This run uses the ASAP7 PDK with modified .lib files. The gates' delay, capacitance and power values were changed, so the results differ from those of the original ASAP7. The other PDK files (.lef, .gds, wire RC) are unchanged.

<file path="src/rtl/decoder_scan_ctrl_pkg.sv">
// Shared types and helpers for the decoder scan controller.
// Channel-mask helpers serve both builds (with and without SCAN_MASK_EN);
// the default build passes an all-ones mask.
package decoder_scan_pkg;

  localparam int NUM_CH = 8;
  localparam int ADDR_W = 3;

  typedef enum logic [1:0] {
    IDLE   = 2'd0,
    ACTIVE = 2'd1,
    BLANK  = 2'd2,
    DONE   = 2'd3
  } state_t;

  // Lowest enabled channel: start point of a pass and the wrap target.
  function automatic logic [ADDR_W-1:0] lowest_ch(input logic [NUM_CH-1:0] m);
    logic [ADDR_W-1:0] r;
    r = '0;
    for (int i = NUM_CH - 1; i >= 0; i--) begin
      if (m[i]) r = ADDR_W'(i);
    end
    return r;
  endfunction

  // True when an enabled channel exists above the current one.
  function automatic logic has_higher(input logic [NUM_CH-1:0] m, input logic [ADDR_W-1:0] a);
    logic r;
    r = 1'b0;
    for (int i = 0; i < NUM_CH; i++) begin
      if (i > int'(a) && m[i]) r = 1'b1;
    end
    return r;
  endfunction

  // Next enabled channel above the current one, else wrap to the lowest.
  function automatic logic [ADDR_W-1:0] next_ch(input logic [NUM_CH-1:0] m, input logic [ADDR_W-1:0] a);
    logic [ADDR_W-1:0] r;
    r = lowest_ch(m);
    for (int i = NUM_CH - 1; i >= 0; i--) begin
      if (i > int'(a) && m[i]) r = ADDR_W'(i);
    end
    return r;
  endfunction

endpackage

</file>
<file path="src/rtl/decoder_scan_ctrl_if.sv">
// Handshake and decoder-drive bundle of the scan controller.
// SCAN_MASK_EN adds the channel mask input.
interface decoder_scan_ctrl_if
  import decoder_scan_pkg::*;
#(
  parameter int DWELL_W = 8
);
  logic               start;
  logic               stop;
  logic               continuous;
  logic [DWELL_W-1:0] dwell;
`ifdef SCAN_MASK_EN
  logic [NUM_CH-1:0]  mask;
`endif
  logic [ADDR_W-1:0]  A;
  logic               E;
  logic               busy;
  logic               done;
  logic               sel_strobe;

  modport master (
`ifdef SCAN_MASK_EN
    output mask,
`endif
    output start, stop, continuous, dwell,
    input  A, E, busy, done, sel_strobe
  );

  modport slave (
`ifdef SCAN_MASK_EN
    input  mask,
`endif
    input  start, stop, continuous, dwell,
    output A, E, busy, done, sel_strobe
  );
endinterface

</file>
<file path="src/rtl/decoder_scan_ctrl_dwell_timer.sv">
// Loadable down-counter shared between dwell and blanking intervals.
// expire is high on the last cycle of the loaded interval.
module scan_dwell_timer #(
  parameter int W = 8
) (
  input  logic         clk,
  input  logic         rst_n,
  input  logic         load,
  input  logic [W-1:0] value,
  output logic         expire
);
  logic [W-1:0] cnt;

  // Reload on request, otherwise count down and park at zero.
  always_ff @(posedge clk or negedge rst_n) begin
    if (!rst_n) cnt <= '0;
    else if (load) cnt <= value;
    else if (cnt != '0) cnt <= cnt - W'(1);
  end

  assign expire = (cnt == W'(1));
endmodule

</file>
<file path="src/rtl/decoder_scan_ctrl.sv">
// Scan sequencer for a 3x8 decoder: walks A through the channels with E high
// for a dwell period and E low for BLANK_CYC cycles between channels.
// Optional SCAN_MASK_EN: skip channels whose mask bit is clear.
// The FSM runs one cycle ahead of the registered outputs; stop is applied
// directly to the output register so E/busy drop on the next cycle.
module decoder_scan_ctrl
  import decoder_scan_pkg::*;
#(
  parameter int DWELL_W   = 8,
  parameter int BLANK_CYC = 1
) (
  input  logic                 clk,
  input  logic                 rst_n,
  decoder_scan_ctrl_if.slave   bus
);
  localparam int CNT_W = (DWELL_W > 4) ? DWELL_W : 4;

  state_t              state_p0, state_d;
  logic [ADDR_W-1:0]   addr_p0, addr_d;
  logic                first_p0, first_d;
  logic [DWELL_W-1:0]  dwell_p0, dwell_d, dwell_eff;
  logic [NUM_CH-1:0]   mask_p0, mask_d, mask_in;
  logic                tmr_load, tmr_expire;
  logic [CNT_W-1:0]    tmr_value;
  logic [ADDR_W-1:0]   addr_p1;
  logic                en_p1, busy_p1, done_p1, strobe_p1;

`ifdef SCAN_MASK_EN
  assign mask_in = bus.mask;
`else
  assign mask_in = '1;
`endif

  assign dwell_eff = (bus.dwell == '0) ? DWELL_W'(1) : bus.dwell;

  scan_dwell_timer #(.W(CNT_W)) u_timer (
    .clk    (clk),
    .rst_n  (rst_n),
    .load   (tmr_load),
    .value  (tmr_value),
    .expire (tmr_expire)
  );

  // State, address and latched configuration registers.
  always_ff @(posedge clk or negedge rst_n) begin
    if (!rst_n) begin
      state_p0 <= IDLE;
      addr_p0  <= '0;
      first_p0 <= 1'b0;
      dwell_p0 <= '0;
      mask_p0  <= '0;
    end else begin
      state_p0 <= state_d;
      addr_p0  <= addr_d;
      first_p0 <= first_d;
      dwell_p0 <= dwell_d;
      mask_p0  <= mask_d;
    end
  end

  // Next-state logic and timer control.
  always_comb begin
    state_d   = state_p0;
    addr_d    = addr_p0;
    first_d   = 1'b0;
    dwell_d   = dwell_p0;
    mask_d    = mask_p0;
    tmr_load  = 1'b0;
    tmr_value = CNT_W'(dwell_p0);
    case (state_p0)
      IDLE: begin
        if (bus.start && !bus.stop) begin
          dwell_d = dwell_eff;
          mask_d  = mask_in;
          if (mask_in == '0) begin
            state_d = DONE;
          end else begin
            state_d   = ACTIVE;
            addr_d    = lowest_ch(mask_in);
            first_d   = 1'b1;
            tmr_load  = 1'b1;
            tmr_value = CNT_W'(dwell_eff);
          end
        end
      end
      ACTIVE: begin
        if (bus.stop) begin
          state_d = IDLE;
        end else if (tmr_expire) begin
          if (has_higher(mask_p0, addr_p0) || bus.continuous) begin
            state_d   = BLANK;
            tmr_load  = 1'b1;
            tmr_value = CNT_W'(BLANK_CYC);
          end else begin
            state_d = DONE;
          end
        end
      end
      BLANK: begin
        if (bus.stop) begin
          state_d = IDLE;
        end else if (tmr_expire) begin
          state_d   = ACTIVE;
          addr_d    = next_ch(mask_p0, addr_p0);
          first_d   = 1'b1;
          tmr_load  = 1'b1;
          tmr_value = CNT_W'(dwell_p0);
        end
      end
      default: state_d = IDLE;
    endcase
  end

  // ---- output stage: registered decoder drive and handshake ----
  always_ff @(posedge clk or negedge rst_n) begin
    if (!rst_n) begin
      addr_p1   <= '0;
      en_p1     <= 1'b0;
      busy_p1   <= 1'b0;
      done_p1   <= 1'b0;
      strobe_p1 <= 1'b0;
    end else begin
      addr_p1 <= addr_p0;
      if (bus.stop && state_p0 != IDLE) begin
        en_p1     <= 1'b0;
        busy_p1   <= 1'b0;
        done_p1   <= 1'b0;
        strobe_p1 <= 1'b0;
      end else begin
        en_p1     <= (state_p0 == ACTIVE);
        busy_p1   <= (state_p0 == ACTIVE) || (state_p0 == BLANK);
        done_p1   <= (state_p0 == DONE);
        strobe_p1 <= first_p0;
      end
    end
  end

  assign bus.A          = addr_p1;
  assign bus.E          = en_p1;
  assign bus.busy       = busy_p1;
  assign bus.done       = done_p1;
  assign bus.sel_strobe = strobe_p1;
endmodule

</file>
<file path="src/flat_wrapper.sv">
// flat-port wrapper written by rule: the top's interface ports become plain ports
module decoder_scan_ctrl_flat import decoder_scan_pkg::*;
#(
  parameter int DWELL_W   = 8,
  parameter int BLANK_CYC = 1
)
  (clk, rst_n, bus_start, bus_stop, bus_continuous, bus_dwell, bus_A, bus_E, bus_busy, bus_done, bus_sel_strobe);
  decoder_scan_ctrl_if #(.DWELL_W(DWELL_W)) bus_i ();
  input  logic clk;
  input  logic rst_n;
  input wire logic [$bits(bus_i.start)-1:0] bus_start;
  input wire logic [$bits(bus_i.stop)-1:0] bus_stop;
  input wire logic [$bits(bus_i.continuous)-1:0] bus_continuous;
  input wire logic [$bits(bus_i.dwell)-1:0] bus_dwell;
  output wire logic [$bits(bus_i.A)-1:0] bus_A;
  output wire logic [$bits(bus_i.E)-1:0] bus_E;
  output wire logic [$bits(bus_i.busy)-1:0] bus_busy;
  output wire logic [$bits(bus_i.done)-1:0] bus_done;
  output wire logic [$bits(bus_i.sel_strobe)-1:0] bus_sel_strobe;
  assign bus_i.start = bus_start;
  assign bus_i.stop = bus_stop;
  assign bus_i.continuous = bus_continuous;
  assign bus_i.dwell = bus_dwell;
  assign bus_A = bus_i.A;
  assign bus_E = bus_i.E;
  assign bus_busy = bus_i.busy;
  assign bus_done = bus_i.done;
  assign bus_sel_strobe = bus_i.sel_strobe;
  decoder_scan_ctrl #(.DWELL_W(DWELL_W), .BLANK_CYC(BLANK_CYC)) u_core (.clk(clk), .rst_n(rst_n), .bus(bus_i));
endmodule
</file>
<file path="config.mk">
export PLATFORM = asap7
export DESIGN_NAME = decoder_scan_ctrl_flat
export DESIGN_NICKNAME = d
export VERILOG_FILES = /design/src/rtl/decoder_scan_ctrl_pkg.sv /design/src/rtl/decoder_scan_ctrl_if.sv /design/src/rtl/decoder_scan_ctrl_dwell_timer.sv /design/src/rtl/decoder_scan_ctrl.sv /design/src/flat_wrapper.sv
export SDC_FILE = /design/constraint.sdc
export NUM_CORES = 1
export LEC_CHECK = 0
export BUFFER_PORTS_ARGS = -buffer_cell BUFx2_ASAP7_75t_R
export CAP_MARGIN = 20
export CORE_MARGIN = 2
export CORE_UTILIZATION = 45
export CORNER = TC
export DETAILED_ROUTE_END_ITERATION = 8
export PLACE_DENSITY_LB_ADDON = 0.1
export SYNTH_ARGS = -nofsm -noshare
export SYNTH_HDL_FRONTEND = slang
export SYNTH_HIERARCHICAL = 1
export SYNTH_MINIMUM_KEEP_SIZE = 0
export SYNTH_SLANG_ARGS = --single-unit
export TC_NLDM_LIB_FILES = /design/modified/asap7sc7p5t_AO_RVT_TT_nldm_211120.lib /design/modified/asap7sc7p5t_INVBUF_RVT_TT_nldm_220122.lib /design/modified/asap7sc7p5t_OA_RVT_TT_nldm_211120.lib /design/modified/asap7sc7p5t_SIMPLE_RVT_TT_nldm_211120.lib /design/modified/asap7sc7p5t_SEQ_RVT_TT_nldm_220123.lib
</file>
<file path="constraint.sdc">
# times in ps, capacitances in fF
create_clock -name clk -period 370 [get_ports clk]
set_clock_uncertainty 5 [all_clocks]
set_input_delay 74 -clock clk [delete_from_list [all_inputs] [get_ports clk]]
set_output_delay 74 -clock clk [all_outputs]
set_load 2 [all_outputs]
</file>
<file path="asap7_excerpts/config.mk">
# Some lines of asap7/config.mk
# A value set with ?= is a default, which the design's own settings replace.
export DONT_USE_CELLS          = *x1p*_ASAP7* *xp*_ASAP7*
export DONT_USE_CELLS          += SDF* ICG*
export IO_PLACER_H             ?= M4
export IO_PLACER_V             ?= M5
export MIN_ROUTING_LAYER       ?= M2
export MIN_CLK_ROUTING_LAYER   ?= M4
export MAX_ROUTING_LAYER       ?= M7
</file>
<file path="asap7_excerpts/tech.lef">
# Some lines of asap7/lef/asap7_tech_1x_201209.lef
LAYER M1
  TYPE ROUTING ;
  DIRECTION VERTICAL ;
  PITCH 0.036 ;
  WIDTH 0.018 ;
END M1
LAYER M2
  TYPE ROUTING ;
  DIRECTION HORIZONTAL ;
  WIDTH 0.018 ;
  PITCH 0.045 0.036 ;
END M2
LAYER M3
  TYPE ROUTING ;
  DIRECTION VERTICAL ;
  PITCH 0.036 ;
  WIDTH 0.018 ;
END M3
LAYER M4
  TYPE ROUTING ;
  DIRECTION HORIZONTAL ;
  PITCH 0.048 ;
  WIDTH 0.024 ;
END M4
LAYER M5
  TYPE ROUTING ;
  DIRECTION VERTICAL ;
  PITCH 0.048 ;
  WIDTH 0.024 ;
END M5
LAYER M6
  TYPE ROUTING ;
  DIRECTION HORIZONTAL ;
  PITCH 0.064 ;
  WIDTH 0.032 ;
END M6
LAYER M7
  TYPE ROUTING ;
  DIRECTION VERTICAL ;
  PITCH 0.064 ;
  WIDTH 0.032 ;
  TYPE ROUTING ;
  DIRECTION VERTICAL ;
END M7
# Some lines of asap7/lef/asap7sc7p5t_28_R_1x_220121a.lef
SITE asap7sc7p5t
  CLASS CORE ;
  SIZE 0.054 BY 0.270 ;
END asap7sc7p5t
</file>
<file path="asap7_excerpts/setRC.tcl">
# Some lines of asap7/setRC.tcl
# Resistance in kohm and capacitance in fF, per um of wire. Final timing uses extracted values instead.
set_layer_rc -layer M2 -resistance 4.62311E-02 -capacitance 1.84542E-01
set_layer_rc -layer M3 -resistance 3.63251E-02 -capacitance 1.53955E-01
set_layer_rc -layer M4 -resistance 2.03083E-02 -capacitance 1.89434E-01
set_layer_rc -layer M5 -resistance 1.93005E-02 -capacitance 1.71593E-01
set_layer_rc -layer M6 -resistance 1.18619E-02 -capacitance 1.76146E-01
set_layer_rc -layer M7 -resistance 1.25311E-02 -capacitance 1.47030E-01
set_wire_rc -signal -resistance 3.23151E-02 -capacitance 1.73323E-01
set_wire_rc -clock -resistance 5.13971E-02 -capacitance 1.44549E-01
</file>
<file path="asap7_excerpts/modified/cells.lib">
/* modified .lib: these are not the original PDK's values */
/* Excerpt of the modified library that the flow read. Cells: for some kinds of gate, the type with
   the most instances after synthesis of run 1. It also covers part of the worst setup path after
   layout of run 1. Some of that path's arcs have their delay table, with only the index points near
   the path's slews and loads. Where several tables fit an arc's edges, the slowest sets its delay;
   tables that set no delay on this path are left out. Further tables are examples, with their first
   few index points only. Units and nominal conditions, the same in each file, are given once.
   Everything else is left out. */
/* /design/modified/asap7sc7p5t_AO_RVT_TT_nldm_211120.lib (modified) */
library (asap7sc7p5t_AO_RVT_TT_nldm_211120) {
  delay_model : table_lookup;
  capacitive_load_unit (1,ff);
  leakage_power_unit : "1pW";
  time_unit : "1ps";
  voltage_unit : "1V";
  nom_voltage : 0.7;
  lu_table_template (delay_template_7x7_x1) {
    variable_1 : input_net_transition;
    variable_2 : total_output_net_capacitance;
  }
  cell (AO21x1_ASAP7_75t_R) {
    area : 0.08748;
    leakage_power () {
      value : 94.6397;
    }
    pin (Y) {
      direction : output;
      function : "(A1 * A2) + (B)";
    }
    pin (A1) {
      direction : input;
      capacitance : 0.556025;
      rise_capacitance : 0.556025;
      fall_capacitance : 0.547479;
    }
    pin (A2) {
      direction : input;
      capacitance : 0.57002;
      rise_capacitance : 0.57002;
      fall_capacitance : 0.56961;
    }
    pin (B) {
      direction : input;
      capacitance : 0.570737;
      rise_capacitance : 0.56451;
      fall_capacitance : 0.570737;
    }
  }
  cell (AO31x2_ASAP7_75t_R) {
    area : 0.23328;
    pin (Y) {
      direction : output;
      function : "(A1 * A2 * A3) + (B)";
      timing () {
        related_pin : "B";
        timing_sense : positive_unate;
        timing_type : combinational;
        when : "(A1 * A2 * !A3)";
        cell_rise (delay_template_7x7_x1) {
          index_1 ("5, 10");
          index_2 ("1.44, 2.88, 5.76");
          values ( \
            "20.562, 24.1831, 30.1318", \
            "21.9667, 25.4927, 31.3983" \
          );
        }
      }
    }
    pin (A1) {
      direction : input;
      capacitance : 1.10756;
      rise_capacitance : 1.09548;
      fall_capacitance : 1.10756;
    }
    pin (A2) {
      direction : input;
      capacitance : 1.03094;
      rise_capacitance : 1.03094;
      fall_capacitance : 1.02899;
    }
    pin (A3) {
      direction : input;
      capacitance : 1.02065;
      rise_capacitance : 1.02065;
      fall_capacitance : 1.01781;
    }
    pin (B) {
      direction : input;
      capacitance : 0.911775;
      rise_capacitance : 0.911775;
      fall_capacitance : 0.910546;
    }
  }
}
/* /design/modified/asap7sc7p5t_INVBUF_RVT_TT_nldm_220122.lib (modified) */
library (asap7sc7p5t_INVBUF_RVT_TT_nldm_211120) {
  lu_table_template (delay_template_7x7_x1) {
    variable_1 : input_net_transition;
    variable_2 : total_output_net_capacitance;
  }
  power_lut_template (power_template_7x7_x1) {
    variable_1 : input_transition_time;
    variable_2 : total_output_net_capacitance;
  }
  cell (BUFx3_ASAP7_75t_R) {
    area : 0.08748;
    pin (Y) {
      direction : output;
      function : "A";
      timing () {
        related_pin : "A";
        timing_sense : positive_unate;
        timing_type : combinational;
        cell_rise (delay_template_7x7_x1) {
          index_1 ("10, 20, 40");
          index_2 ("5.76, 11.52");
          values ( \
            "21.1124, 28.1299", \
            "23.9953, 30.9375", \
            "28.7733, 35.8029" \
          );
        }
      }
    }
    pin (A) {
      direction : input;
      capacitance : 0.692549;
      rise_capacitance : 0.692549;
      fall_capacitance : 0.692523;
    }
  }
  cell (BUFx6f_ASAP7_75t_R) {
    area : 0.1458;
    leakage_power () {
      value : 167.802;
    }
    pin (Y) {
      direction : output;
      function : "A";
    }
    pin (A) {
      direction : input;
      capacitance : 1.32316;
      rise_capacitance : 1.32186;
      fall_capacitance : 1.32316;
    }
  }
  cell (INVx1_ASAP7_75t_R) {
    area : 0.04374;
    leakage_power () {
      value : 37.3459;
    }
    pin (Y) {
      direction : output;
      function : "!A";
      timing () {
        related_pin : "A";
        timing_sense : negative_unate;
        timing_type : combinational;
        cell_rise (delay_template_7x7_x1) {
          index_1 ("5, 10, 20");
          index_2 ("0.72, 1.44, 2.88");
          values ( \
            "5.94015, 8.46348, 13.3949", \
            "7.48145, 9.98967, 14.8891", \
            "9.97015, 13.131, 18.2016" \
          );
        }
      }
      internal_power () {
        related_pin : "A";
        rise_power (power_template_7x7_x1) {
          index_1 ("5, 10, 20");
          index_2 ("0.72, 1.44");
          values ( \
            "0.110634, 0.113529", \
            "0.105776, 0.108507", \
            "0.104072, 0.105798" \
          );
        }
      }
    }
    pin (A) {
      direction : input;
      capacitance : 0.8617;
      rise_capacitance : 0.8617;
      fall_capacitance : 0.861309;
    }
  }
}
/* /design/modified/asap7sc7p5t_OA_RVT_TT_nldm_211120.lib (modified) */
library (asap7sc7p5t_OA_RVT_TT_nldm_211120) {
  lu_table_template (delay_template_7x7_x1) {
    variable_1 : input_net_transition;
    variable_2 : total_output_net_capacitance;
  }
  cell (OA211x2_ASAP7_75t_R) {
    area : 0.11664;
    pin (Y) {
      direction : output;
      function : "(A1 * B * C) + (A2 * B * C)";
      timing () {
        related_pin : "B";
        timing_sense : positive_unate;
        timing_type : combinational;
        when : "(A1 * !A2 * C)";
        cell_rise (delay_template_7x7_x1) {
          index_1 ("10, 20, 40");
          index_2 ("2.88, 5.76");
          values ( \
            "26.4873, 32.1637", \
            "28.4469, 34.1177", \
            "32.2579, 37.961" \
          );
        }
      }
    }
    pin (A1) {
      direction : input;
      capacitance : 0.68821;
      rise_capacitance : 0.681203;
      fall_capacitance : 0.68821;
    }
    pin (A2) {
      direction : input;
      capacitance : 0.72884;
      rise_capacitance : 0.728478;
      fall_capacitance : 0.72884;
    }
    pin (B) {
      direction : input;
      capacitance : 0.555275;
      rise_capacitance : 0.555275;
      fall_capacitance : 0.546444;
    }
    pin (C) {
      direction : input;
      capacitance : 0.57028;
      rise_capacitance : 0.57028;
      fall_capacitance : 0.558157;
    }
  }
  cell (OAI21x1_ASAP7_75t_R) {
    area : 0.11664;
    leakage_power () {
      value : 102.262;
    }
    pin (Y) {
      direction : output;
      function : "(!A1 * !A2) + (!B)";
    }
    pin (A1) {
      direction : input;
      capacitance : 1.56848;
      rise_capacitance : 1.56848;
      fall_capacitance : 1.54684;
    }
    pin (A2) {
      direction : input;
      capacitance : 1.34302;
      rise_capacitance : 1.34302;
      fall_capacitance : 1.34292;
    }
    pin (B) {
      direction : input;
      capacitance : 1.76347;
      rise_capacitance : 1.76046;
      fall_capacitance : 1.76347;
    }
  }
}
/* /design/modified/asap7sc7p5t_SIMPLE_RVT_TT_nldm_211120.lib (modified) */
library (asap7sc7p5t_SIMPLE_RVT_TT_nldm_211120) {
  lu_table_template (delay_template_7x7_x1) {
    variable_1 : input_net_transition;
    variable_2 : total_output_net_capacitance;
  }
  power_lut_template (power_template_7x7_x1) {
    variable_1 : input_transition_time;
    variable_2 : total_output_net_capacitance;
  }
  cell (AND2x2_ASAP7_75t_R) {
    area : 0.08748;
    leakage_power () {
      value : 59.9144;
    }
    pin (Y) {
      direction : output;
      function : "(A * B)";
      timing () {
        related_pin : "A";
        timing_sense : positive_unate;
        timing_type : combinational;
        cell_rise (delay_template_7x7_x1) {
          index_1 ("10, 20, 40");
          index_2 ("1.44, 2.88");
          values ( \
            "16.4673, 19.3171", \
            "18.3089, 21.1538", \
            "21.3368, 24.2292" \
          );
        }
      }
      internal_power () {
        related_pin : "B";
        rise_power (power_template_7x7_x1) {
          index_1 ("5, 10, 20");
          index_2 ("1.44, 2.88");
          values ( \
            "0.134825, 0.140928", \
            "0.132221, 0.138257", \
            "0.12753, 0.131033" \
          );
        }
      }
    }
    pin (A) {
      direction : input;
      capacitance : 0.521992;
      rise_capacitance : 0.521992;
      fall_capacitance : 0.507711;
    }
    pin (B) {
      direction : input;
      capacitance : 0.568428;
      rise_capacitance : 0.568107;
      fall_capacitance : 0.568428;
    }
  }
  cell (NAND2x1_ASAP7_75t_R) {
    area : 0.08748;
    leakage_power () {
      value : 58.3907;
    }
    pin (Y) {
      direction : output;
      function : "(!A) + (!B)";
    }
    pin (A) {
      direction : input;
      capacitance : 1.39616;
      rise_capacitance : 1.39616;
      fall_capacitance : 1.3451;
    }
    pin (B) {
      direction : input;
      capacitance : 1.39637;
      rise_capacitance : 1.39427;
      fall_capacitance : 1.39637;
    }
  }
  cell (NAND2x2_ASAP7_75t_R) {
    area : 0.1458;
    pin (Y) {
      direction : output;
      function : "(!A) + (!B)";
      timing () {
        related_pin : "B";
        timing_sense : negative_unate;
        timing_type : combinational;
        cell_fall (delay_template_7x7_x1) {
          index_1 ("5, 10, 20");
          index_2 ("5.76, 11.52, 23.04");
          values ( \
            "8.05876, 13.1912, 23.464", \
            "9.1029, 14.2354, 24.483", \
            "11.0863, 16.17, 26.4783" \
          );
        }
      }
    }
    pin (A) {
      direction : input;
      capacitance : 2.71009;
      rise_capacitance : 2.71009;
      fall_capacitance : 2.60503;
    }
    pin (B) {
      direction : input;
      capacitance : 2.87572;
      rise_capacitance : 2.87378;
      fall_capacitance : 2.87572;
    }
  }
  cell (NOR2x1_ASAP7_75t_R) {
    area : 0.08748;
    leakage_power () {
      value : 38.5695;
    }
    pin (Y) {
      direction : output;
      function : "(!A * !B)";
      timing () {
        related_pin : "A";
        timing_sense : negative_unate;
        timing_type : combinational;
        cell_rise (delay_template_7x7_x1) {
          index_1 ("5, 10, 20");
          index_2 ("0.72, 1.44");
          values ( \
            "5.41275, 7.04902", \
            "6.28966, 7.93885", \
            "7.68195, 9.51706" \
          );
        }
      }
    }
    pin (A) {
      direction : input;
      capacitance : 1.07146;
      rise_capacitance : 1.03121;
      fall_capacitance : 1.07146;
    }
    pin (B) {
      direction : input;
      capacitance : 1.08838;
      rise_capacitance : 1.08838;
      fall_capacitance : 1.08574;
    }
  }
  cell (OR4x1_ASAP7_75t_R) {
    area : 0.10206;
    leakage_power () {
      value : 43.5252;
    }
    pin (Y) {
      direction : output;
      function : "(A) + (B) + (C) + (D)";
      timing () {
        related_pin : "A";
        timing_sense : positive_unate;
        timing_type : combinational;
        cell_rise (delay_template_7x7_x1) {
          index_1 ("5, 10");
          index_2 ("0.72, 1.44");
          values ( \
            "12.2818, 15.0716", \
            "13.8242, 16.6008" \
          );
        }
      }
    }
    pin (A) {
      direction : input;
      capacitance : 0.840607;
      rise_capacitance : 0.840607;
      fall_capacitance : 0.835422;
    }
    pin (B) {
      direction : input;
      capacitance : 0.778116;
      rise_capacitance : 0.762914;
      fall_capacitance : 0.778116;
    }
    pin (C) {
      direction : input;
      capacitance : 0.772366;
      rise_capacitance : 0.757211;
      fall_capacitance : 0.772366;
    }
    pin (D) {
      direction : input;
      capacitance : 0.799797;
      rise_capacitance : 0.782257;
      fall_capacitance : 0.799797;
    }
  }
  cell (TIEHIx1_ASAP7_75t_R) {
    area : 0.04374;
    leakage_power () {
      value : 0.613783;
    }
    pin (H) {
      direction : output;
      function : "1";
    }
  }
  cell (XOR2x2_ASAP7_75t_R) {
    area : 0.16038;
    leakage_power () {
      value : 174.685;
    }
    pin (Y) {
      direction : output;
      function : "(A * !B) + (!A * B)";
      timing () {
        related_pin : "A";
        timing_sense : positive_unate;
        timing_type : combinational;
        when : "!B";
        cell_rise (delay_template_7x7_x1) {
          index_1 ("5, 10, 20");
          index_2 ("1.44, 2.88");
          values ( \
            "16.3501, 19.123", \
            "17.2063, 19.9773", \
            "18.7939, 21.552" \
          );
        }
      }
    }
    pin (A) {
      direction : input;
      capacitance : 1.2063;
      rise_capacitance : 1.09928;
      fall_capacitance : 1.2063;
    }
    pin (B) {
      direction : input;
      capacitance : 1.27336;
      rise_capacitance : 1.27336;
      fall_capacitance : 1.26328;
    }
  }
}
/* /design/modified/asap7sc7p5t_SEQ_RVT_TT_nldm_220123.lib (modified) */
library (asap7sc7p5t_SEQ_RVT_TT_nldm_220123) {
  lu_table_template (delay_template_7x7) {
    variable_1 : input_net_transition;
    variable_2 : total_output_net_capacitance;
  }
  power_lut_template (passive_power_template_7x1) {
    variable_1 : input_transition_time;
  }
  cell (DFFASRHQNx1_ASAP7_75t_R) {
    area : 0.37908;
    leakage_power () {
      value : 161.591;
    }
    pin (QN) {
      direction : output;
      function : "IQN";
      timing () {
        related_pin : "CLK";
        timing_sense : non_unate;
        timing_type : rising_edge;
        cell_rise (delay_template_7x7) {
          index_1 ("20, 40");
          index_2 ("1.44, 2.88, 5.76");
          values ( \
            "63.4153, 72.1967, 86.7229", \
            "69.1454, 77.938, 92.4684" \
          );
        }
      }
    }
    pin (CLK) {
      direction : input;
      capacitance : 0.615656;
      rise_capacitance : 0.615656;
      fall_capacitance : 0.613258;
      internal_power () {
        when : "(!D * !RESETN * !SETN * !QN)";
        rise_power (passive_power_template_7x1) {
          index_1 ("5, 10");
          values ( \
            "0.19759, 0.19544" \
          );
        }
      }
    }
    pin (D) {
      direction : input;
      capacitance : 0.747033;
      rise_capacitance : 0.747033;
      fall_capacitance : 0.743144;
    }
    pin (RESETN) {
      direction : input;
      capacitance : 0.983921;
      rise_capacitance : 0.983921;
      fall_capacitance : 0.980641;
    }
    pin (SETN) {
      direction : input;
      capacitance : 1.43567;
      rise_capacitance : 1.43273;
      fall_capacitance : 1.43567;
    }
    ff (IQN,IQNN) {
      clear : "!SETN";
      clocked_on : "CLK";
      next_state : "!D";
      preset : "!RESETN";
    }
  }
}
</file>
The following results are with the modified .lib, not the original.
## Cells and area after synthesis of run 1, for the excerpt's cell types

Cells by type:

| cell type | count | total area (µm²) |
|---|---|---|
| DFFASRHQNx1 | 30 | 11.372 |
| INVx1 | 30 | 1.312 |
| AND2x2 | 20 | 1.750 |
| AO21x1 | 13 | 1.137 |
| NAND2x1 | 7 | 0.612 |
| OAI21x1 | 4 | 0.467 |
| OR4x1 | 4 | 0.408 |
| NOR2x1 | 4 | 0.350 |
| BUFx6f | 3 | 0.437 |
| AO31x2 | 2 | 0.467 |
| OA211x2 | 2 | 0.233 |
| TIEHIx1 | 2 | 0.087 |
| XOR2x2 | 1 | 0.160 |
| NAND2x2 | 1 | 0.146 |
| BUFx3 | 1 | 0.087 |
| other types (24) | 49 | 6.094 |
| all cells | 173 | 25.121 |

## Cell delays on the worst setup path of the routed design of run 1

Loads are pin plus wire capacitance. Wire resistance can move a delay away from a plain table lookup.

| start of the path | value |
|---|---|
| path kind | register to register |
| launch clock arrival | 47.1 ps |

Arc by arc:

| cell type | timing arc | transitions | input wire delay (ps) | slew at the input (ps) | load capacitance (fF) | arc delay (ps) |
|---|---|---|---|---|---|---|
| DFFASRHQNx1 | CLK -> QN | rise -> rise | 0.0 | 32.2 | 4.78 | 85.1 |
| AND4x1 | C -> Y | rise -> rise | 0.1 | 59.2 | 5.14 | 46.2 |
| AND5x1 | E -> Y | rise -> rise | 0.5 | 43.2 | 3.77 | 45.5 |
| OA211x2 | B -> Y | rise -> rise | 0.8 | 34.7 | 2.91 | 31.2 |
| NAND2x2 | B -> Y | rise -> fall | 0.2 | 17.3 | 8.16 | 12.1 |
| OAI21x1 | A1 -> Y | fall -> rise | 0.8 | 20.1 | 2.43 | 18.0 |
| BUFx3 | A -> Y | rise -> rise | 0.1 | 26.0 | 7.07 | 26.7 |
| AND2x2 | A -> Y | rise -> rise | 0.5 | 23.0 | 1.05 | 18.0 |
| AO31x2 | B -> Y | rise -> rise | 0.1 | 8.1 | 0.81 | 19.9 |

| end of the path | value |
|---|---|
| arrival | 353.0 ps |
| required time | 399.8 ps |
| slack | 46.8 ps |

The following results are with the modified .lib, not the original.
==> impl_metrics.tcl, run 1 <==
set metrics [dict create \
    ys_warn_count 34 \
    cts_root_buffer "BUFx2" \
    multi_input_area_um2 11.3 \
    syn_area_um2 25.1 \
    finalWirelength_um 447 \
    grt_first_pass_wirelength_um 737 \
    cts_buffers 5 \
    place_area_um2 28.8 \
    io_pins 20 \
    setup_tns_ps 0 \
    hold_viol_final 0 \
    ys_ff_latch 30 \
    power.leakage_nw 10.6 \
    synth_top_area_share_pct 45.3 \
    register_area_um2 11.4 \
    post-cts-setup-buffers 0 \
    rsz0062_at_grt "no" \
    synth.area.top_cells "DFFASRHQNx1 45%, AND2x2 7.0%, INVx1 5.2%, AO21x1 4.5%, AO221x1 3.5%" \
    cp-start-kind "register" \
    holdBufCountCts 0 \
    rr_worst_depth 8 \
    portBuffers 19 \
    grt_overflow 0 \
    wl_m4_um 38 \
    crit_chain "AND4x1 -> AND5x1 -> OA211x2 -> NAND2x2 -> OAI21x1 -> BUFx3 -> AND2x2 -> AO31x2" \
    maxSlewViolCount 0 \
    htreeDepth 2 \
    floorplan.initialDensity_pct 46.6 \
    holdPathStages 2 \
    ys_seq_area_share_pct 45.3 \
    startpoint "u_core/u_timer/cnt[6]$_DFFE_PN0P_" \
    worst-setup-path-type "reg2reg" \
    viasPerCell 6.21 \
    synth-async-reset-ratio_pct 100 \
    synth_common_cells "30 x DFFASRHQNx1, 30 x INVx1, 20 x AND2x2" \
    dieArea_um2 132 \
    slowest_delay_ps 85 \
    slew_headroom_pct 52.7 \
    cp-end-kind "register" \
    grt.total_usage_pct 4.21 \
    syn_area_per_cell_um2 0.145 \
    arrival_ps 353 \
    clkTransAtPathRegs_ps 36 \
    cts_tree "built" \
    wl_m2_um 186 \
    hold_start "bus_stop" \
    grt_max_degree 31 \
    clockBufferDepth 2 \
    rows 27 \
    clock.fmax_mhz 3090 \
    gp_congestion 0.580 \
    cap_violations 0 \
    syn_inst 173 \
    finish.net_count 238 \
    r2r-end "u_core/u_timer/cnt[5]$_DFFE_PN0P_" \
    clock-sinks 30 \
    path_delay_family "simple AND/OR/NAND/NOR gates" \
    crit_buf_inv 1 \
    path_max_fanout 10 \
    crit_required_ps 400 \
    rr_startpoint "u_core/u_timer/cnt[6]$_DFFE_PN0P_" \
    first_pass_iters 4 \
    synth-main-ff-cell "DFFASRHQNx1" \
    hold_class "in2reg" \
    nFillCells 301 \
    die_w_um 11.5 \
    hold_end "u_core/bus.sel_strobe$_DFF_PN0_" \
    drive_above_1_share_pct 32.7 \
    first_iter_violations 51 \
    finalInstanceArea_um2 29.5 \
    cpMaxStageDelayCell "DFFASRHQNx1" \
    synth_cell_types 39 \
    finalSetupViolations 0 \
    ff2ff_setup_slack_ps 47 \
    outcome "complete, no violations" \
    ir_drop_mv 1.49 \
    core-area_um2 53.9 \
    dr_wl_m3_um 208 \
    power-per-cell-area_nw_per_um2 8580 \
    num_antenna_cells 0 \
    route.detailed.drc 0 \
    yosysTopAreaCell "DFFASRHQNx1" \
    area_growth_pct 17.2 \
    insertion_delay_ps 49 \
    dpl.hpwl_um 339 \
    die_y_um 11.5 \
    grt_pass1_vias 1557 \
    min_period_ps 323 \
    post_cts_resized 0 \
    routedWlPerCell_um 1.60 \
    vias 1740 \
    worstMarginPinSlew_ps 151 \
    fin_crit_sh_pct 87.4 \
    ant_nets 0 \
]
==> layout make-up <==
cell class | count | share of cell area (%)
tap | 54 | 5.35
clock buffer | 6 | 1.73
timing repair buffer | 23 | 5.89
inverter | 32 | 5.15
tie | 30 | 4.46
clock inverter | 2 | 0.495
multi-input combinational | 103 | 38.3
sequential | 30 | 38.6
==> metrics by stage <==
step	util [%]	hold slack [ps]	worst slack, ps	cells	power [W]
6_report	54.6	29.0	46.8	280	0.000253
3_5_place_dp	53.4	46.5	48.4	272	0.000196
3_3_place_gp	53.4	46.3	52.3	272	0.000195
4_1_cts	54.6	28.5	47.1	280	0.000254
2_1_floorplan	-	45.2	56.1	201	0.000185
5_1_grt	54.6	26.9	37.8	280	0.000265
==> where the power goes <==
group	total (W)	leakage (nW)	switching [W]	internal [W]
logic	0.0000944	7.50	0.0000602	0.0000342
registers	0.000101	2.76	0.0000254	0.0000752
clock network	0.0000578	0.336	0.0000429	0.0000149
==> routing by layer <==
| layer | GRT usage, % | up-vias | part of all wire [%] |
|---|---|---|---|
| M1 | - | 662 | - |
| M2 | 9.60 | 983 | 42 |
| M3 | 7.66 | 77 | 47 |
| M4 | 2.00 | 18 | 8.5 |
| M5 | 1.38 | 0 | 2.9 |
| M6 | 0 | 0 | 0 |
| M7 | 0 | - | 0 |
==> kinds of logic (layout without fill, tap and decap cells) <==
logic type | count (synthesis) | after routing | synth area share [%]
simple gates | 58 | 58 | 22.1
compound gates | 44 | 44 | 22.2
buf+inv | 38 | 63 | 9.46
flops | 30 | 30 | 45.3
other cells | 2 | 30 | 0.348
xor+xnor | 1 | 1 | 0.638
==> layout by cell type (no fill, tap or decap), types with 3 or more instances in the layout <==
cell type	instances
INVx1	30
OR4x1	4
TIEHIx1	30
OA21x2	4
AOI21x1	3
DFFASRHQNx1	30
AND3x1	7
BUFx2	24
AO21x1	13
AND2x2	20
AO221x1	6
AND4x1	4
NAND2x1	7
NOR2x1	4
BUFx3	4
OAI21x1	4
==> flip-flops by register name, indices dropped and copies added, names as in the netlist, 2 cells and up <==
register,flops
u_core/addr_p0,3
u_core/bus.A,3
u_core/u_timer/cnt,8
u_core/state_p0,2
u_core/dwell_p0,8
==> how the worst max path moves through the flow <==
stage | to | depth (start not counted)
2_1_floorplan | u_core/u_timer/cnt[3]$_DFFE_PN0P_ | 9
3_3_place_gp | u_core/addr_p0[2]$_DFFE_PN0P_ | 6
3_5_place_dp | u_core/addr_p0[2]$_DFFE_PN0P_ | 6
4_1_cts | u_core/u_timer/cnt[5]$_DFFE_PN0P_ | 8
5_1_grt | u_core/u_timer/cnt[2]$_DFFE_PN0P_ | 8
6_report | u_core/u_timer/cnt[5]$_DFFE_PN0P_ | 8
Power figures use the tool's default switching activity.
==> inputs of run 2 (changes only) <==
==> constraint.sdc (replaced) <==
# times in ps, capacitances in fF
create_clock -name clk -period 275 [get_ports clk]
set_clock_uncertainty 5 [all_clocks]
set_input_delay 55 -clock clk [delete_from_list [all_inputs] [get_ports clk]]
set_output_delay 55 -clock clk [all_outputs]
set_load 2 [all_outputs]
The following results are with the modified .lib, not the original.
==> run 2 against run 1 <==
Effect of this change: the run now ends with setup timing unresolved; via count increased by 4.9%; worst setup slack got worse by 50 ps; highest routed layer unchanged; largest cell class is now multi-input gates; non-clock buffer count increased by 22; register-to-register slack got worse by 50 ps; critical endpoint is now u_core/u_timer/cnt[2]$_DFFE_PN0P_; cell count increased by 7.9%; critical path depth unchanged; power increased by 45%.
==> impl_metrics.tcl, run 2 (synthesis gave the netlist of run 1 again) <==
set metrics [dict create \
    holdBufCountCts 0 \
    grt_overflow 0 \
    hold_viol_final 0 \
    core-area_um2 53.9 \
    ff2ff_setup_slack_ps -3 \
    portBuffers 19 \
    nFillCells 285 \
    die_y_um 11.5 \
    dp_cells 290 \
    area_growth_pct 26.4 \
    clockBufferDepth 2 \
    num_antenna_cells 0 \
    worst_slack_ps -3.25 \
    insertion_delay_ps 48 \
    power-per-cell-area_nw_per_um2 11500 \
    rr_startpoint "u_core/u_timer/cnt[4]$_DFFE_PN0P_" \
    switchingPower_w 0.000184 \
    dpl.hpwl_um 373 \
    maxSlewViolCount 0 \
    cts_buffers 5 \
    p_int_w 0.000182 \
    fin_cells 302 \
    p_comb_share_pct 46.7 \
    crit_required_ps 302 \
    hold_class "in2reg" \
    finalWirelength_um 491 \
    cp-end-kind "register" \
    clkTransAtPathRegs_ps 34 \
    swShare_pct 50.4 \
    seqPwrFrac_pct 31.9 \
    first_iter_violations 48 \
    route.detailed.drc 0 \
    first_pass_iters 4 \
    outcome "complete, but fails checks" \
    power.leakage_nw 12.2 \
    ir_drop_mv 3.02 \
    hold_end "u_core/bus.sel_strobe$_DFF_PN0_" \
    cp-start-kind "register" \
    min_period_ps 278 \
    cts_tree "built" \
    floorplan.initialDensity_pct 46.6 \
    drive_above_1_share_pct 39.5 \
    viasPerCell 6.05 \
    io_pins 20 \
    grt_pass1_vias 1718 \
    rsz0062_at_grt "yes" \
    finish.net_count 260 \
    grt.total_usage_pct 4.65 \
    grt_max_degree 31 \
    ant_nets 0 \
    violations "setup timing" \
    finalPower_w 0.000366 \
    final_cell_mix "30 x INVx1, 30 x DFFASRHQNx1, 30 x TIEHIx1" \
    fin_crit_sh_pct 101 \
    worst-setup-path-type "reg2reg" \
    htreeDepth 2 \
    rows 27 \
    reg_top3 "u_core/dwell_p0 (8), u_core/u_timer/cnt (8)" \
    crit_chain "AND4x2 -> AND5x2 -> OA211x2 -> NAND2x2 -> OAI21x1 -> BUFx6f -> AO21x1 -> OA22x2" \
    clock.fmax_mhz 3590 \
    setup_tns_ps -3.33 \
    slowest_delay_ps 69 \
    holdPathStages 2 \
    path_max_fanout 5 \
    slew_headroom_pct 52.4 \
    vias 1826 \
    grt_first_pass_wirelength_um 809 \
    dieArea_um2 132 \
    worstMarginPinSlew_ps 152 \
    cts_root_buffer "BUFx2" \
    gp_congestion 0.573 \
    r2r-end "u_core/u_timer/cnt[2]$_DFFE_PN0P_" \
    hold_start "bus_stop" \
    die_w_um 11.5 \
    routedWlPerCell_um 1.63 \
    cap_violations 0 \
    cpMaxStageDelayCell "DFFASRHQNx1" \
    rr_worst_depth 8 \
    pre_cts_ws_ps -4.09 \
    p_clk_share_pct 21.4 \
    finalSetupViolations 2 \
    clock-sinks 30 \
    arrival_ps 305 \
]
-- run 2: cell types whose count changed in the layout (fill, tap and decap cells not counted), sizes merged --
cell	previous run	this run
BUF	29	51
-- run 2: power groups by stage --
stage               Sequential [W]  Combinational (W)  Clock (W)
floorplan                 0.000132           0.000120          0
global placement          0.000121           0.000159          0
detailed placement        0.000122           0.000162          0
CTS                       0.000117           0.000168  0.0000794
global route              0.000118           0.000179  0.0000845
finish                    0.000117           0.000171  0.0000784
-- run 2: stage by stage --
stage	utilization [%]	cell area [um^2]	hold WS, ps
after floorplan	-	26.6	28.2
after global placement	56.9	30.7	46.0
after detailed placement	56.9	30.7	46.7
after CTS	58.4	31.5	10.3
after global routing	58.9	31.8	8.07
final	58.9	31.8	11.1
-- run 2: final cells by class --
cell class	count	area (um^2)	share of cell area, %
tap	54	1.57	4.96
tie	30	1.31	4.13
sequential	30	11.4	35.8
timing repair buffer	45	3.81	12.0
inverter	32	1.56	4.91
clock buffer	6	0.510	1.61
clock inverter	2	0.146	0.459
multi-input combinational	103	11.5	36.1
-- run 2: critical path, delay by kind of cell, from the launching register on --
family | cells | cell delay [ps]
buffers and inverters | 1 | 24
AO/OA/AOI/OAI | 4 | 89
AND/OR/NAND/NOR | 3 | 73
flip-flops | 1 | 69
-- run 2: worst max-delay path by stage --
stage	start	to	slack, ps	cells after the start
2_1_floorplan	u_core/u_timer/cnt[6]$_DFFE_PN0P_	u_core/addr_p0[2]$_DFFE_PN0P_	-18	6
5_1_grt	u_core/u_timer/cnt[5]$_DFFE_PN0P_	u_core/u_timer/cnt[2]$_DFFE_PN0P_	-9	8
6_report	u_core/u_timer/cnt[4]$_DFFE_PN0P_	u_core/u_timer/cnt[2]$_DFFE_PN0P_	-3	8
3_5_place_dp	u_core/u_timer/cnt[2]$_DFFE_PN0P_	u_core/u_timer/cnt[7]$_DFFE_PN0P_	-4	7
3_3_place_gp	u_core/u_timer/cnt[2]$_DFFE_PN0P_	u_core/u_timer/cnt[7]$_DFFE_PN0P_	1	7
4_1_cts	u_core/u_timer/cnt[5]$_DFFE_PN0P_	u_core/u_timer/cnt[0]$_DFFE_PN0P_	-3	8
-- run 2: timing repair --
action                     in CTS  in global routing
pin swaps                       0                  7
resized for setup               0                  1
setup endpoints to repair       4                  5
setup buffers                   2                  2
hold endpoints to repair        0                  0
-- run 2: layer usage --
metal  global-route usage, %  up-vias  wire [um]
M6                         0        0          0
M2                      10.0      996        193
M4                      2.06       16         43
M3                      9.00      108        235
M5                      1.56        0         18
M7                         0        -          0
M1                         -      706          -
==> inputs of run 3 (changes only) <==
--- a/config.mk
+++ b/config.mk
@@ -11,6 +11,7 @@
 export CORE_UTILIZATION = 45
 export CORNER = TC
 export DETAILED_ROUTE_END_ITERATION = 8
+export MAX_ROUTING_LAYER = M5
 export PLACE_DENSITY_LB_ADDON = 0.1
 export SYNTH_ARGS = -nofsm -noshare
 export SYNTH_HDL_FRONTEND = slang
==> constraint.sdc (replaced) <==
# times in ps, capacitances in fF
create_clock -name clk -period 310 [get_ports clk]
set_clock_uncertainty 5 [all_clocks]
set_input_delay 62 -clock clk [delete_from_list [all_inputs] [get_ports clk]]
set_output_delay 62 -clock clk [all_outputs]
set_load 2 [all_outputs]
The following results are with the modified .lib, not the original.
==> run 3 against run 2 <==
Effect of this change: non-clock buffer count decreased by 12; sequential power fell by 12%; clock power decreased by 19%; count of clock-buffer cells in the layout fell by 1; critical path type unchanged; via count is 4.1% lower; the run now ends clean; worst setup slack improved by 18 ps; utilization is 2.7 points lower; wire length fell by 3.7%; sequential share of layout area increased by 1.7 points; global-route usage up 1.3 points; power down 15%.
==> impl_metrics.tcl, run 3 (synthesis gave the netlist of run 1 again) <==
set metrics [dict create \
    floorplan.initialDensity_pct 46.6 \
    hold_end "u_core/bus.sel_strobe$_DFF_PN0_" \
    io_pins 20 \
    rows 27 \
    finalSetupViolations 0 \
    outcome "complete, no violations" \
    reg_top3 "u_core/dwell_p0 (8), u_core/u_timer/cnt (8)" \
    rr_worst_depth 6 \
    setup_tns_ps 0 \
    multi_input_area_um2 11.3 \
    insertion_delay_ps 49 \
    place_area_um2 29.8 \
    nFillCells 296 \
    register_area_um2 11.4 \
    ir_drop_mv 2.33 \
    dr_wl_m3_um 225 \
    routedWlPerCell_um 1.63 \
    vias 1752 \
    cp-end-kind "register" \
    finish.net_count 248 \
    first_iter_violations 49 \
    clockBufferDepth 2 \
    portBuffers 19 \
    arrival_ps 320 \
    power.leakage_nw 11.2 \
    drive_above_1_share_pct 36.0 \
    final_cell_mix "30 x INVx1, 30 x DFFASRHQNx1, 30 x TIEHIx1" \
    die_w_um 11.5 \
    clock.fmax_mhz 3380 \
    viasPerCell 6.04 \
    wl_m4_um 47 \
    hold_viol_final 0 \
    fin_crit_sh_pct 95.4 \
    finalWirelength_um 473 \
    crit_required_ps 334 \
    ff2ff_setup_slack_ps 14 \
    slew_headroom_pct 54.7 \
    wl_m2_um 186 \
    cts_tree "built" \
    min_period_ps 296 \
    cap_violations 0 \
    hold_class "in2reg" \
    finalInstanceArea_um2 30.3 \
    post_cts_resized 0 \
    core-area_um2 53.9 \
    maxSlewViolCount 0 \
    holdBufCountCts 0 \
    hold_start "bus_stop" \
    holdPathStages 2 \
    dpl.hpwl_um 368 \
    path_max_fanout 5 \
    htreeDepth 2 \
    rr_startpoint "u_core/u_timer/cnt[5]$_DFFE_PN0P_" \
    grt_pass1_vias 1660 \
    cts_root_buffer "BUFx2" \
    r2r-end "u_core/addr_p0[2]$_DFFE_PN0P_" \
    rsz0062_at_grt "no" \
    ant_nets 0 \
    first_pass_iters 4 \
    route.detailed.drc 0 \
    grt_max_degree 31 \
    die_y_um 11.5 \
    num_antenna_cells 0 \
    grt_overflow 0 \
    gp_congestion 0.643 \
    grt.total_usage_pct 5.91 \
    dieArea_um2 132 \
    grt_first_pass_wirelength_um 790 \
    post-cts-setup-buffers 0 \
    clock-sinks 30 \
    top_layer "M5" \
    clkTransAtPathRegs_ps 35 \
    area_growth_pct 20.7 \
    cp-start-kind "register" \
    worst-setup-path-type "reg2reg" \
    power-per-cell-area_nw_per_um2 10300 \
    worstMarginPinSlew_ps 145 \
    cts_buffers 5 \
]
-- run 3: changes by cell type in the layout (fill, tap and decap cells not counted), sizes merged --
cell / before / now
INV: 34 / 35
BUF: 51 / 38
-- run 3: how the worst max path moves through the flow --
stage,startpoint,end,slack (ps),cells past startpoint
3_5_place_dp,u_core/u_timer/cnt[5]$_DFFE_PN0P_,u_core/addr_p0[2]$_DFFE_PN0P_,16,6
3_3_place_gp,u_core/u_timer/cnt[5]$_DFFE_PN0P_,u_core/addr_p0[2]$_DFFE_PN0P_,21,6
5_1_grt,u_core/u_timer/cnt[5]$_DFFE_PN0P_,u_core/addr_p0[2]$_DFFE_PN0P_,8,6
2_1_floorplan,u_core/u_timer/cnt[6]$_DFFE_PN0P_,u_core/u_timer/cnt[1]$_DFFE_PN0P_,3,9
4_1_cts,u_core/u_timer/cnt[5]$_DFFE_PN0P_,u_core/addr_p0[2]$_DFFE_PN0P_,15,6
6_report,u_core/u_timer/cnt[5]$_DFFE_PN0P_,u_core/addr_p0[2]$_DFFE_PN0P_,14,6
-- run 3: critical path, stage by stage (launching register included) --
cell and delay (ps):
DFFASRHQNx1 73, AND4x2 33, AND5x1 43, INVx1 15, OR5x1 55, OR4x1 43
OAI21x1 9
-- run 3: area by class of cell --
class	count	share of cell area [%]
inverter	32	5.05
timing repair buffer	33	8.80
clock buffer	5	1.20
multi-input combinational	103	37.3
tap	54	5.19
clock inverter	3	0.625
sequential	30	37.5
tie	30	4.33
-- run 3: routing by layer --
layer | vias to the layer above | GRT usage (%)
M1 | 682 | -
M4 | 13 | 2.57
M3 | 74 | 8.57
M6 | 0 | -
M2 | 983 | 9.70
M7 | - | -
M5 | 0 | 1.38
-- run 3: where the power goes --
part / leakage [nW] / internal, W / switching [W]
clock: 0.271 / 0.0000129 / 0.0000508
sequential: 2.76 / 0.0000896 / 0.0000132
combinational: 8.15 / 0.0000508 / 0.0000944
-- run 3: per-stage QoR --
step	hold slack, ps	total power, W	utilization [%]	instances	setup WS, ps
finish	18.2	0.000312	56.2	290	14.3
global route	14.5	0.000326	56.2	290	8.25
CTS	17.4	0.000313	56.2	290	15.2
detailed placement	46.6	0.000249	55.2	282	16.4
global placement	46.0	0.000247	55.2	282	20.9
floorplan	35.2	0.000221	-	201	2.68
